<file path="src/rtl/gate_chk_settle_timer.sv">
// Loadable down-counter with zero flag; paces the SETTLE state of the checker.
module gate_chk_settle_timer #(
  parameter int W = 8
) (
  input  logic         clk,
  input  logic         rst,
  input  logic         load,
  input  logic [W-1:0] load_val,
  input  logic         dec,
  output logic         zero
);

  logic [W-1:0] count;

  always_ff @(posedge clk or posedge rst) begin
    if (rst) begin
      count <= '0;
    end else if (load) begin
      count <= load_val;
    end else if (dec && count != '0) begin
      count <= count - W'(1);
    end
  end

  assign zero = (count == '0);

endmodule

</file>
<file path="config.mk">
export PLATFORM = asap7
export DESIGN_NAME = gate_chk_settle_timer
export DESIGN_NICKNAME = d
export VERILOG_FILES = /design/src/rtl/gate_chk_settle_timer.sv
export SDC_FILE = /design/constraint.sdc
export NUM_CORES = 1
export LEC_CHECK = 0
export ABC_AREA = 1
export BUFFER_PORTS_ARGS = -buffer_cell BUFx4_ASAP7_75t_R
export CAP_MARGIN = 10
export CORE_MARGIN = 1
export CORE_UTILIZATION = 40
export CORNER = WC
export CTS_BUF_LIST = BUFx8_ASAP7_75t_R
export DETAILED_ROUTE_END_ITERATION = 12
export GPL_TIMING_DRIVEN = 0
export HOLD_SLACK_MARGIN = 3.0
export PLACE_DENSITY_LB_ADDON = 0.1
export REMOVE_ABC_BUFFERS = 1
export SLEW_MARGIN = 0
export SYNTH_ARGS = -nofsm -noshare
export SYNTH_HDL_FRONTEND = slang
export SYNTH_SLANG_ARGS = --single-unit
export TNS_END_PERCENT = 1
</file>
<file path="constraint.sdc">
# times in ps, capacitances in fF
create_clock -name clk -period 1070 [get_ports clk]
set_clock_uncertainty 20 [all_clocks]
set_input_delay 107 -clock clk [delete_from_list [all_inputs] [get_ports clk]]
set_output_delay 107 -clock clk [all_outputs]
set_load 5 [all_outputs]
</file>
**Word-level counts from Yosys, hierarchy flattened**

Cells that the tools add are included.

- Flip-flop bits (word level): 8
- Input bits: 12
- Output and inout port bits: 1
- Word-level logic and storage cells: 8

- Add/sub/neg operators: 1
- Mux-type cells: 2
- Reduce and logical (&&, ||, !) cells: 4

Operators by type and width:

| cell | number |
|---|---|
| two-way mux 8 bit | 2 |
| zero test 8 bit | 1 |
| nonzero test 8 bit | 1 |
| subtractor 8 x 1 -> 8 bit (second input constant) | 1 |
| nonzero test 2 bit | 1 |
| logical AND 1 bit | 1 |

**Longest topological paths before layout**

Gate-level depths: netlist of the first run.

- Depth after elaboration: 4
- Depth in mapped cells: 7
- Gate-level depth less buffers: 7

**Worst setup path before layout of the first run**

OpenSTA, ideal clock, no wires.

- Path type: reg2reg
- From: register count[0]
- To: register count[1]
- Setup time: 36.8 ps
- Arrival time: 346.7 ps
- Data required time: 1013.2 ps
- Setup slack: 666.4 ps
- Cell stages (with the launch flop): 7
- Buffers on the path: 0
- Clock period less this slack: 403.6 ps
- Cells stage by stage: DFFASRHQNx1 > NAND2x2 > NOR2x2 > NAND2x2 > AOI21x1 > AND2x2 > NOR2x2

- Longest elaborated chain between the ends: 3
- Elaborated cells between the ends (all ways): 6
- Classes of those cells: 1 x add/sub; 2 x mux; 3 x reduce/logical

RTL lines:

| what | line | RTL |
|---|---|---|
| start: declaration | 13 | `logic [W-1:0] count;` |
| start signal: assignment | 19 | `count <= load_val;` |
| start signal: assignment | 21 | `count <= count - W'(1);` |
| subtractor 8 x 1 -> 8 bit / nonzero test 8 bit (equally long branches) | 21, 20 |  |
| two-way mux 8 bit / logical AND 1 bit (equally long branches) | 20 | `end else if (dec && count != '0) begin` |
| two-way mux 8 bit / nonzero test 2 bit (equally long branches) | n/a |  |

Parallel ways exist; a longest one is shown, timed or not. The select of a mux whose other input is x is not followed.
A chain may end at the register's enable or synchronous reset.

**Worst setup path in the final report of the first run**

- From: register count[0]
- To: output port zero

- Longest elaborated chain between the ends: 1

RTL lines:

| what | line | RTL |
|---|---|---|
| zero test 8 bit | 25 | `assign zero = (count == '0);` |
| end: declaration | 10 | `output logic zero` |

Every way passes these cells.

==> results of run 1 <==
==> per-stage QoR <==
| stage | instances | total power (uW) |
|---|---|---|
| 2_1_floorplan | 84 | 15.60 |
| 3_5_place_dp | 132 | 17.41 |
| 4_1_cts | 135 | 27.55 |
| 6_report | 135 | 27.30 |
| 3_3_place_gp | 132 | 17.33 |
| 5_1_grt | 135 | 28.26 |
==> cell families (layout without fill, tap and decap cells) <==
logic type / Yosys count / count (layout) / share of synthesized area [%]
other: 1 / 8 / 0.4323
DFF: 8 / 8 / 29.97
AOI/OAI and AO/OA: 21 / 21 / 24.64
xor gates and xnor gates: 1 / 1 / 1.585
and+or+nand+nor: 35 / 35 / 36.74
buffers and inverters: 12 / 26 / 6.628
==> metal layers <==
layer	global-route usage, %	up-vias
M1	-	283
M2	10.12	389
M3	8.671	29
M4	1.769	10
M5	2.498	0
M6	0	0
M7	0	-
==> cell usage after synthesis, drive strengths merged <==
| library cell | count |
|---|---|
| AND2 | 8 |
| AO21 | 1 |
| AOI21 | 7 |
| BUF | 1 |
| DFFASRHQN | 8 |
| INV | 11 |
| NAND2 | 14 |
| NAND3 | 1 |
| NOR2 | 8 |
| OA21 | 1 |
| OAI21 | 9 |
| OAI22 | 3 |
| OR2 | 1 |
| OR3 | 3 |
| TIEHI | 1 |
| XOR2 | 1 |
==> layout make-up <==
class / count / area [um2]
fill: 154 / 11.07
sequential: 8 / 3.033
timing repair buffer: 12 / 1.225
inverter: 11 / 0.5249
clock buffer: 3 / 0.5249
tie: 8 / 0.3499
tap: 36 / 1.050
multi-input combinational: 57 / 6.371
==> how the worst max path moves through the flow <==
stage / start / to / cells past startpoint
3_3_place_gp: count[0] / count[1] / 6
2_1_floorplan: count[0] / count[1] / 6
3_5_place_dp: count[0] / count[1] / 6
6_report: count[0] / zero / 5
5_1_grt: count[0] / zero / 5
4_1_cts: count[0] / zero / 5
==> worst register-to-register path, stage by stage, from the launching register on <==
cell,delay (ps)
DFFASRHQNx1,123
NAND2x2,48
NOR2x2,35
NAND2x2,30
AOI21x1,64
AND2x2,62
NOR2x2,16
==> cell usage in the layout (no fill, tap or decap), types with 3 or more instances in the layout <==
cell and instances:
AND2x2 7, AOI21x1 7, BUFx4 12, BUFx8 3, DFFASRHQNx1 8, INVx1 10
NAND2x1 9, NAND2x2 5, NOR2x1 4, NOR2x2 4, OAI21x1 9, OAI22x1 3
OR3x1 3, TIEHIx1 8
==> where the power goes <==
group	switching (uW)	internal (uW)	leakage [uW]
registers	1.60	6.98	0.0196
clock network	2.65	7.41	0.00990
logic	4.68	3.85	0.0945
==> summary.txt, run 1 <==
Critical path
  • Startpoint types: register
  • Crit path cell chain: NAND2x2 -> NOR2x2 -> NAND2x2 -> INVx1 -> BUFx4
  • Reg-to-reg critical path startpoint: count[0]
  • Crit path max-delay cell type: DFFASRHQNx1
  • Flop-to-flop setup slack: 642 ps
  • Crit Path Class: register to output pin
  • CP Buf/Inv Count: 2
  • Cell mode on critical path: NAND2x2
  • Worst-case reg-to-reg path depth: 6
  • Max Fanout on Critical Path: 5
  • Worst EP required: 943 ps
  • CP Data Arrival Time: 357 ps
  • FF-to-FF End: count[1]
  • Top delay family on crit path: flip-flops
  • Worst stage delay on the critical path: 123 ps
  • Setup crit end kind: output pin

Timing
  • Relative slew slack: 45.41%
  • Slew @ Worst Pin: 174.7 ps
  • Fin crit period: 484.3 ps
  • Fin worst setup slack: 585.7 ps
  • Setup TNS: 0 ps
  • Max Slew Vio Count: 0
  • Endpoints failing setup: 0
  • RSZ-0062 raised after global routing: false
  • Fin Hold WS: 67.86 ps
  • Tcrit/Tclk final: 45.26%
  • Fmax: 2065 MHz
  • Final hold vios: 0

Finish
  • Top flop regs: count: 8 flops
  • # diodes: 0
  • Area Growth Syn to Fin: 29.24%
  • Final instance area: 13.08 um2
  • Share of layout cells above drive strength 1: 36.36%
  • Final design utilization: 54.17%
  • Reg with most FFs: count
  • Layout net count: 113
  • Largest register FFs: 8

Clock network
  • Cts repair resizes: 0
  • Post-CTS Hold Fix Bufs: 0
  • Worst-Skew Late Latency: 59 ps
  • Setup Fix Bufs, Post-CTS: 0
  • Sink Count: 8
  • Clk buf depth: 2
  • Worst-path clk slew: 16 ps
  • Num CTS Buffers: 3
  • CTS tree: done
  • Root buf cell: BUFx8
  • H-tree levels: 1

Route
  • Vias/cell: 5.267
  • M3 Wirelength: 79 um
  • Total routed wirelength: 171 um
  • Average wire per standard cell: 1.267 um
  • M4 Routed Length: 12 um
  • Routed Antenna Nets: 0
  • Vias: 711
  • Drt first-iter violations: 5
  • Detailed Routing Iterations Pass 1: 2
  • Top Layer Used: M5
  • Drt drc: 0
  • M2 Routed Length: 70 um

GRT
  • Pin count of the biggest net entering global routing: 12
  • Vias in the first global route: 714
  • Global-route wire length before repair: 289 um
  • Global route overflow: 0
  • Global Route Usage Sum: 4.674%

Floorplan
  • # rows: 18
  • Top-Level Pins: 13
  • Area of the core: 24.14 um2
  • Starting Density: 41.91%
  • Die W: 7.029 um
  • Die height: 7.029 um
  • Die ar.: 49.41 um2

Synth
  • Cells after Synth: 78
  • Post-synth cell types: 20
  • Synth top area cells: DFFASRHQNx1, OAI21x1, AOI21x1
  • Mapped Area: 10.12 um2
  • Seq cells post-synth: 8
  • Sequential area share after synthesis: 29.97%
  • Syn avg cell area: 0.1297 um2
  • YS warnings: 1
  • Yosys top cell area share: 29.97%
  • Synth area leader: DFFASRHQNx1

Pwr
  • Power per cell area: 2087 nW/um2
  • Leakage power: 0.1240 uW
  • Max rail drop VDD: 996.0 uV

Status
  • Status: complete, no violations

Place
  • Pre-CTS setup slack: 639.5 ps
  • HPWL after DPL: 136.3 um
  • Post-DP Area: 12.55 um2
  • Routability cong.: 0.4797
  • Port buffer count: 12

Worst hold path
  • Worst min path class: input pin to asynchronous set/reset pin

Job
  • Max cap viols: 0
(Power assumes the default switching activity.)
==> run 2, diff against run 1 <==
--- a/config.mk
+++ b/config.mk
@@ -5,7 +5,7 @@
 export SDC_FILE = /design/constraint.sdc
 export NUM_CORES = 1
 export LEC_CHECK = 0
-export ABC_AREA = 1
+export ABC_AREA = 0
 export BUFFER_PORTS_ARGS = -buffer_cell BUFx4_ASAP7_75t_R
 export CAP_MARGIN = 10
 export CORE_MARGIN = 1
==> constraint.sdc (replaced) <==
# times in ps, capacitances in fF
create_clock -name clk -period 460 [get_ports clk]
set_clock_uncertainty 20 [all_clocks]
set_input_delay 46 -clock clk [delete_from_list [all_inputs] [get_ports clk]]
set_output_delay 46 -clock clk [all_outputs]
set_load 5 [all_outputs]
==> run 2 against run 1 <==
Effect of this change:
- sequential cell count unchanged
- worst setup slack got worse by 550 ps
- power increased by 100%
- core utilization increased by 1.9 points
==> summary.txt, run 2 <==
Clock network
  • Worst-Skew Late Latency: 59 ps (about the same)
  • Post-CTS Hold Fix Bufs: 0 (unchanged)
  • CTS tree: done (unchanged)
  • Sink Count: 8 (unchanged)
  • H-tree levels: 1 (unchanged)
  • Cts repair resizes: 0 (unchanged)
  • Setup Fix Bufs, Post-CTS: 0 (unchanged)
  • Root buf cell: BUFx8 (unchanged)
  • Clk buf depth: 2 (unchanged)
  • Num CTS Buffers: 3 (unchanged)
  • Worst-path clk slew: 15 ps (was 16 ps)

Place
  • Routability cong.: 0.4587 (was 0.4797)
  • Port buffer count: 12 (unchanged)
  • HPWL after DPL: 108.9 um (was 136.3 um)
  • Pre-CTS setup slack: 64.63 ps (was 639.5 ps)
  • Cell total after placement: 108 (was 132)

Synth
  • Mapped Area: 8.311 um2 (was 10.12 um2)
  • Synth area leader: DFFASRHQNx1 (unchanged)
  • Yosys top cell area share: 36.49% (was 29.97%)
  • Post-synth cell types: 25 (was 20)
  • Synth top area cells: DFFASRHQNx1, AND2x2, OA21x2 (was DFFASRHQNx1, OAI21x1, AOI21x1)
  • Post-synth top cells: DFFASRHQNx1, INVx1, AND2x2 (was INVx1, NAND2x1, OAI21x1, DFFASRHQNx1)
  • YS warnings: 1 (unchanged)
  • Seq cells post-synth: 8 (unchanged)
  • Syn avg cell area: 0.1362 um2 (was 0.1297 um2)
  • Sequential area share after synthesis: 36.49% (was 29.97%)
  • Ys async rst share: 100.0% (unchanged)
  • Synth Flop Type: DFFASRHQNx1 (unchanged)
  • Most frequent cell after synthesis: DFFASRHQNx1 (was INVx1)
  • Cells after Synth: 61 (was 78)

Timing
  • Relative slew slack: 57.52% (was 45.41%)
  • Fmax: 2331 MHz
  • Max Slew Vio Count: 0 (unchanged)
  • RSZ-0062 raised after global routing: false (unchanged)
  • Fin crit period: 429.0 ps
  • Final hold vios: 0 (unchanged)
  • Slew @ Worst Pin: 135.9 ps (was 174.7 ps)
  • Fin Hold WS: 4.900 ps (was 67.86 ps)
  • Setup TNS: 0 ps (unchanged)
  • Endpoints failing setup: 0 (unchanged)
  • Tcrit/Tclk final: 93.26%
  • Fin worst setup slack: 30.98 ps (was 585.7 ps)

Route
  • Average wire per standard cell: 1.315 um (was 1.267 um)
  • M3 Wirelength: 67 um (was 79 um)
  • Detailed Routing Iterations Pass 1: 2 (unchanged)
  • Vias/cell: 5.189 (was 5.267)
  • M2 Routed Length: 59 um (was 70 um)
  • Routed Antenna Nets: 0 (unchanged)
  • Total routed wirelength: 146 um (was 171 um)
  • Vias: 576 (was 711)
  • Drt first-iter violations: 19 (was 5)
  • Drt drc: 0 (unchanged)
  • M4 Routed Length: 8 um (was 12 um)

Finish
  • Most frequent cells in the layout: BUFx4, DFFASRHQNx1, TIEHIx1 (was BUFx4, INVx1, NAND2x1, OAI21x1)
  • Reg with most FFs: count (unchanged)
  • Area Growth Syn to Fin: 30.70% (was 29.24%)
  • Fillers: 121 (was 154)
  • Final std cells w/o fill: 111 (was 135)
  • Most common cell after layout, fill and taps aside: BUFx4 (unchanged)
  • Top flop regs: count: 8 flops (unchanged)
  • Largest register FFs: 8 (unchanged)
  • Final design utilization: 56.10% (was 54.17%)
  • Layout net count: 93 (was 113)
  • Share of layout cells above drive strength 1: 39.24% (was 36.36%)
  • # diodes: 0 (unchanged)

Pwr
  • Sequential fraction of design power: 34.6% (was 31.5%)
  • Leakage power: 0.1039 uW (was 0.1240 uW)
  • Power per cell area: 5149 nW/um2 (was 2087 nW/um2)
  • Internal power: 41.26 uW (was 18.24 uW)
  • Clock power share: 41.5% (was 36.9%)
  • NetSw: 14.57 uW (was 8.932 uW)
  • Combinational share of power: 23.8% (was 31.6%)
  • Switching Fraction: 26.05% (was 32.72%)
  • Max rail drop VDD: 1930 uV (was 996.0 uV)

Critical path
  • Flop-to-flop setup slack: 65 ps (was 642 ps)
  • Worst-case reg-to-reg path depth: 4 (was 6)
  • Max Fanout on Critical Path: 12 (was 5)
  • Setup crit end kind: output pin (unchanged)
  • CP Data Arrival Time: 363 ps (was 357 ps)
  • Worst EP required: 394 ps (was 943 ps)
  • FF-to-FF End: count[0] (was count[1])
  • Crit Path Class: register to output pin (unchanged)
  • Startpoint types: register (unchanged)
  • Reg-to-reg critical path startpoint: count[0] (unchanged)

Status
  • Status: complete, no violations (unchanged)

Job
  • Max cap viols: 0 (unchanged)

GRT
  • Vias in the first global route: 578 (was 714)
  • Global-route wire length before repair: 239 um (was 289 um)
  • Global route overflow: 0 (unchanged)
  • Global Route Usage Sum: 4.682% (was 4.674%)
  • Pin count of the biggest net entering global routing: 13 (was 12)

Floorplan
  • # rows: 16 (was 18)
  • Die W: 6.558 um (was 7.029 um)
  • Die ar.: 43.01 um2 (was 49.41 um2)
  • Starting Density: 42.92% (was 41.91%)
  • Area of the core: 19.36 um2 (was 24.14 um2)
  • Top-Level Pins: 13 (unchanged)
  • Die height: 6.558 um (was 7.029 um)

Worst hold path
  • Worst min path class: input pin to asynchronous set/reset pin (unchanged)
## run 2: cell types whose count changed after synthesis, moves of 4 or more
cell and change:
NAND2x1 -7, OAI21x1 -8, AND3x1 +4, AOI21x1 -5, NOR2x2 -4, NAND2x2 -5
## run 2: final cells by class
type / instances / area (um2) / share of cell area (%)
Multi-Input combinational cell: 41 / 4.491 / 41.34
Sequential cell: 8 / 3.033 / 27.92
Timing Repair Buffer: 12 / 1.225 / 11.28
Tap cell: 32 / 0.9331 / 8.591
Clock buffer: 3 / 0.5249 / 4.832
Tie cell: 8 / 0.3499 / 3.221
Inverter: 7 / 0.3062 / 2.819
## run 2: worst max-delay path, stage by stage, from the launching register on
cell,delay [ps]
DFFASRHQNx1,120
AND4x2,98
AND2x2,42
BUFx4,41
## run 2: logic make-up (layout without fill, tap and decap cells)
family,after synthesis,in the layout,synth area share [%]
XOR/XNOR,4,4,8.070
AND/OR/NAND/NOR,22,22,26.32
other,1,8,0.5263
AO/OA/AOI/OAI,15,15,19.65
flip-flops,8,8,36.49
buffers and inverters,11,22,8.947
## run 2: worst max-delay path by stage
stage / start / endpoint / cells past startpoint
2_1_floorplan: count[0] / count[0] / 4
3_3_place_gp: count[0] / count[0] / 4
3_5_place_dp: count[0] / count[0] / 4
4_1_cts: count[0] / zero / 3
5_1_grt: count[0] / zero / 3
6_report: count[0] / zero / 3
## run 2: through the flow
| stage | power, uW | instance area (um2) |
|---|---|---|
| after CTS | 56.09 | 10.86 |
| after floorplan | 29.35 | 8.179 |
| after global routing | 57.71 | 10.86 |
| after detailed placement | 32.90 | 10.34 |
| after global placement | 32.69 | 10.34 |
| final | 55.93 | 10.86 |
## run 2: power by group through the flow
stage                     Sequential (uW)  Clock [uW]  Combinational [uW]
final                                19.4        23.2                13.3
after global routing                 19.6        24.2                13.9
after CTS                            19.4        23.3                13.4
after detailed placement             19.6           0                13.3
after global placement               19.5           0                13.2
after floorplan                      19.1           0                10.3
## run 2: per-layer routing
metal | global-route usage (%) | up-vias | part of all wire, %
M2 | 8.715 | 317 | 40
M3 | 8.974 | 19 | 46
M7 | 0 | - | 0
M6 | 0 | 0 | 0
M5 | 3.347 | 0 | 7.5
M1 | - | 231 | -
M4 | 2.079 | 9 | 5.5
==> run 3, diff against run 2 <==
--- a/config.mk
+++ b/config.mk
@@ -6,17 +6,18 @@
 export NUM_CORES = 1
 export LEC_CHECK = 0
 export ABC_AREA = 0
-export BUFFER_PORTS_ARGS = -buffer_cell BUFx4_ASAP7_75t_R
 export CAP_MARGIN = 10
 export CORE_MARGIN = 1
 export CORE_UTILIZATION = 40
 export CORNER = WC
 export CTS_BUF_LIST = BUFx8_ASAP7_75t_R
 export DETAILED_ROUTE_END_ITERATION = 12
+export DONT_BUFFER_PORTS = 1
 export GPL_TIMING_DRIVEN = 0
 export HOLD_SLACK_MARGIN = 3.0
 export PLACE_DENSITY_LB_ADDON = 0.1
 export REMOVE_ABC_BUFFERS = 1
+export SETUP_SLACK_MARGIN = 10.0
 export SLEW_MARGIN = 0
 export SYNTH_ARGS = -nofsm -noshare
 export SYNTH_HDL_FRONTEND = slang
==> run 3 against run 2 <==
Effect of this change:
- worst setup slack gained 25 ps
- core utilization decreased by 1.4 points
- sequential cell count did not move
- via count is 2.1% higher
- critical path depth shrank 1
- non-clock buffer count grew 1
- power shrank 1.3%
- critical endpoint unchanged
- largest cell class unchanged
==> summary.txt, run 3 (synthesized netlist as in run 2, its figures left out) <==
Clock network
  • H-tree levels: 1 (unchanged)
  • Root buf cell: BUFx8 (unchanged)
  • Worst-Skew Late Latency: 59 ps (about the same)
  • CTS tree: done (unchanged)
  • Sink Count: 8 (unchanged)
  • Cts repair resizes: 0 (unchanged)
  • Num CTS Buffers: 3 (unchanged)
  • Clk buf depth: 2 (unchanged)
  • Worst-path clk slew: 15 ps (about the same)

Finish
  • Top flop regs: count: 8 flops (unchanged)
  • Most frequent cells in the layout: BUFx2, DFFASRHQNx1, TIEHIx1 (was BUFx4, DFFASRHQNx1, TIEHIx1)
  • Share of layout cells above drive strength 1: 40.00% (was 39.24%)
  • Fillers: 128 (was 121)
  • Layout net count: 94 (was 93)
  • Area Growth Syn to Fin: 27.36% (was 30.70%)
  • # diodes: 0 (unchanged)
  • Most common cell after layout, fill and taps aside: BUFx2 (was BUFx4)
  • Largest register FFs: 8 (unchanged)
  • Final std cells w/o fill: 112 (was 111)
  • Reg with most FFs: count (unchanged)

Route
  • Drt first-iter violations: 17 (was 19)
  • Detailed Routing Iterations Pass 1: 4 (was 2)
  • M2 Routed Length: 57 um (was 59 um)
  • M4 Routed Length: 12 um (was 8 um)
  • Vias/cell: 5.250 (was 5.189)
  • Routed Antenna Nets: 0 (unchanged)
  • M3 Wirelength: 64 um (was 67 um)
  • Total routed wirelength: 148 um (was 146 um)
  • Drt drc: 0 (unchanged)
  • Average wire per standard cell: 1.321 um (was 1.315 um)
  • Vias: 588 (was 576)

Critical path
  • Reg-to-reg critical path startpoint: count[0] (unchanged)
  • Worst EP required: 394 ps (about the same)
  • Flop-to-flop setup slack: 57 ps (was 65 ps)
  • Crit. Startpoint: count[0] (unchanged)
  • Crit Path Class: register to output pin (unchanged)
  • Max Fanout on Critical Path: 12 (unchanged)
  • Setup crit end kind: output pin (unchanged)
  • CP Data Arrival Time: 338 ps (was 363 ps)
  • Startpoint types: register (unchanged)

Timing
  • Fmax: 2477 MHz (was 2331 MHz)
  • Final hold vios: 0 (unchanged)
  • Endpoints failing setup: 0 (unchanged)
  • Tcrit/Tclk final: 87.78% (was 93.26%)
  • Relative slew slack: 57.35% (was 57.52%)
  • Setup TNS: 0 ps (unchanged)
  • Fin worst setup slack: 56.22 ps (was 30.98 ps)
  • Slew @ Worst Pin: 136.5 ps (was 135.9 ps)
  • Fin crit period: 403.8 ps (was 429.0 ps)
  • Max Slew Vio Count: 0 (unchanged)
  • RSZ-0062 raised after global routing: false (unchanged)
  • Fin Hold WS: 4.358 ps (was 4.900 ps)

Floorplan
  • Die ar.: 43.01 um2 (unchanged)
  • Starting Density: 42.92% (unchanged)
  • Area of the core: 19.36 um2 (unchanged)
  • Die height: 6.558 um (unchanged)
  • Top-Level Pins: 13 (unchanged)
  • Die W: 6.558 um (unchanged)
  • # rows: 16 (unchanged)

Status
  • Status: complete, no violations (unchanged)

Pwr
  • Max rail drop VDD: 1844 uV (was 1930 uV)
  • Power per cell area: 5215 nW/um2 (was 5149 nW/um2)
  • Leakage power: 0.09403 uW (was 0.1039 uW)
  • Power Total: 55.20 uW (was 55.93 uW)

Job
  • Max cap viols: 0 (unchanged)

Place
  • Routability cong.: 0.4622 (was 0.4587)
  • Cell total after placement: 96 (was 108)
  • HPWL after DPL: 104.2 um (was 108.9 um)
  • Pre-CTS setup slack: 61.87 ps (was 64.63 ps)
  • Port buffer count: 0 (was 12)

GRT
  • Pin count of the biggest net entering global routing: 13 (unchanged)
  • Global-route wire length before repair: 251 um (was 239 um)
  • Global Route Usage Sum: 4.979% (was 4.682%)
  • Global route overflow: 0 (unchanged)
  • Vias in the first global route: 591 (was 578)

Worst hold path
  • Worst min path class: input pin to asynchronous set/reset pin (unchanged)
-- run 3: changes by cell type in the layout (fill, tap and decap cells not counted) --
| cell | change |
|---|---|
| BUFx4 | -12 |
| BUFx2 | +13 |
-- run 3: final cells by class --
class	instances	area, um2	area share (%)
clock buffer	3	0.5249	4.959
timing repair buffer	13	0.9477	8.953
inverter	7	0.3062	2.893
sequential	8	3.033	28.65
tie	8	0.3499	3.306
tap	32	0.9331	8.815
multi-input combinational	41	4.491	42.42
-- run 3: worst max-delay path: stages, from the launching register on --
cell	delay (ps)
DFFASRHQNx1	119
AND4x2	99
AND2x2	59
-- run 3: path summary, 6_finish.rpt --
kind,end,cells past startpoint
hold reg to reg,count[3],2
setup / recovery,zero,2
setup reg to reg,count[5],5
hold / removal,count[2],3
min in group clk,count[4],2
max in group asynchronous,count[4],3
-- run 3: where the power goes --
group	switching (uW)	internal (uW)	leakage, uW
combinational	5.22	7.32	0.0640
sequential	3.07	16.2	0.0201
clock	6.02	17.2	0.00990
total	14.3	40.8	0.0940
-- run 3: what timing repair did --
action,CTS,global route
hold buffers,12,1
hold endpoints to repair,16,1
setup buffers,0,0
-- run 3: per-layer routing --
metal	track usage, %	share of wire, %
M2	9.640	39
M6	0	0
M3	8.673	43
M4	1.782	8.1
M5	4.767	9.5
M7	0	0
-- run 3: per-stage QoR --
stage / instance area, um2 / util [%]
2_1_floorplan: 8.179 / -
3_3_place_gp: 9.113 / 47.06
3_5_place_dp: 9.113 / 47.06
4_1_cts: 10.51 / 54.29
5_1_grt: 10.59 / 54.67
6_report: 10.59 / 54.67
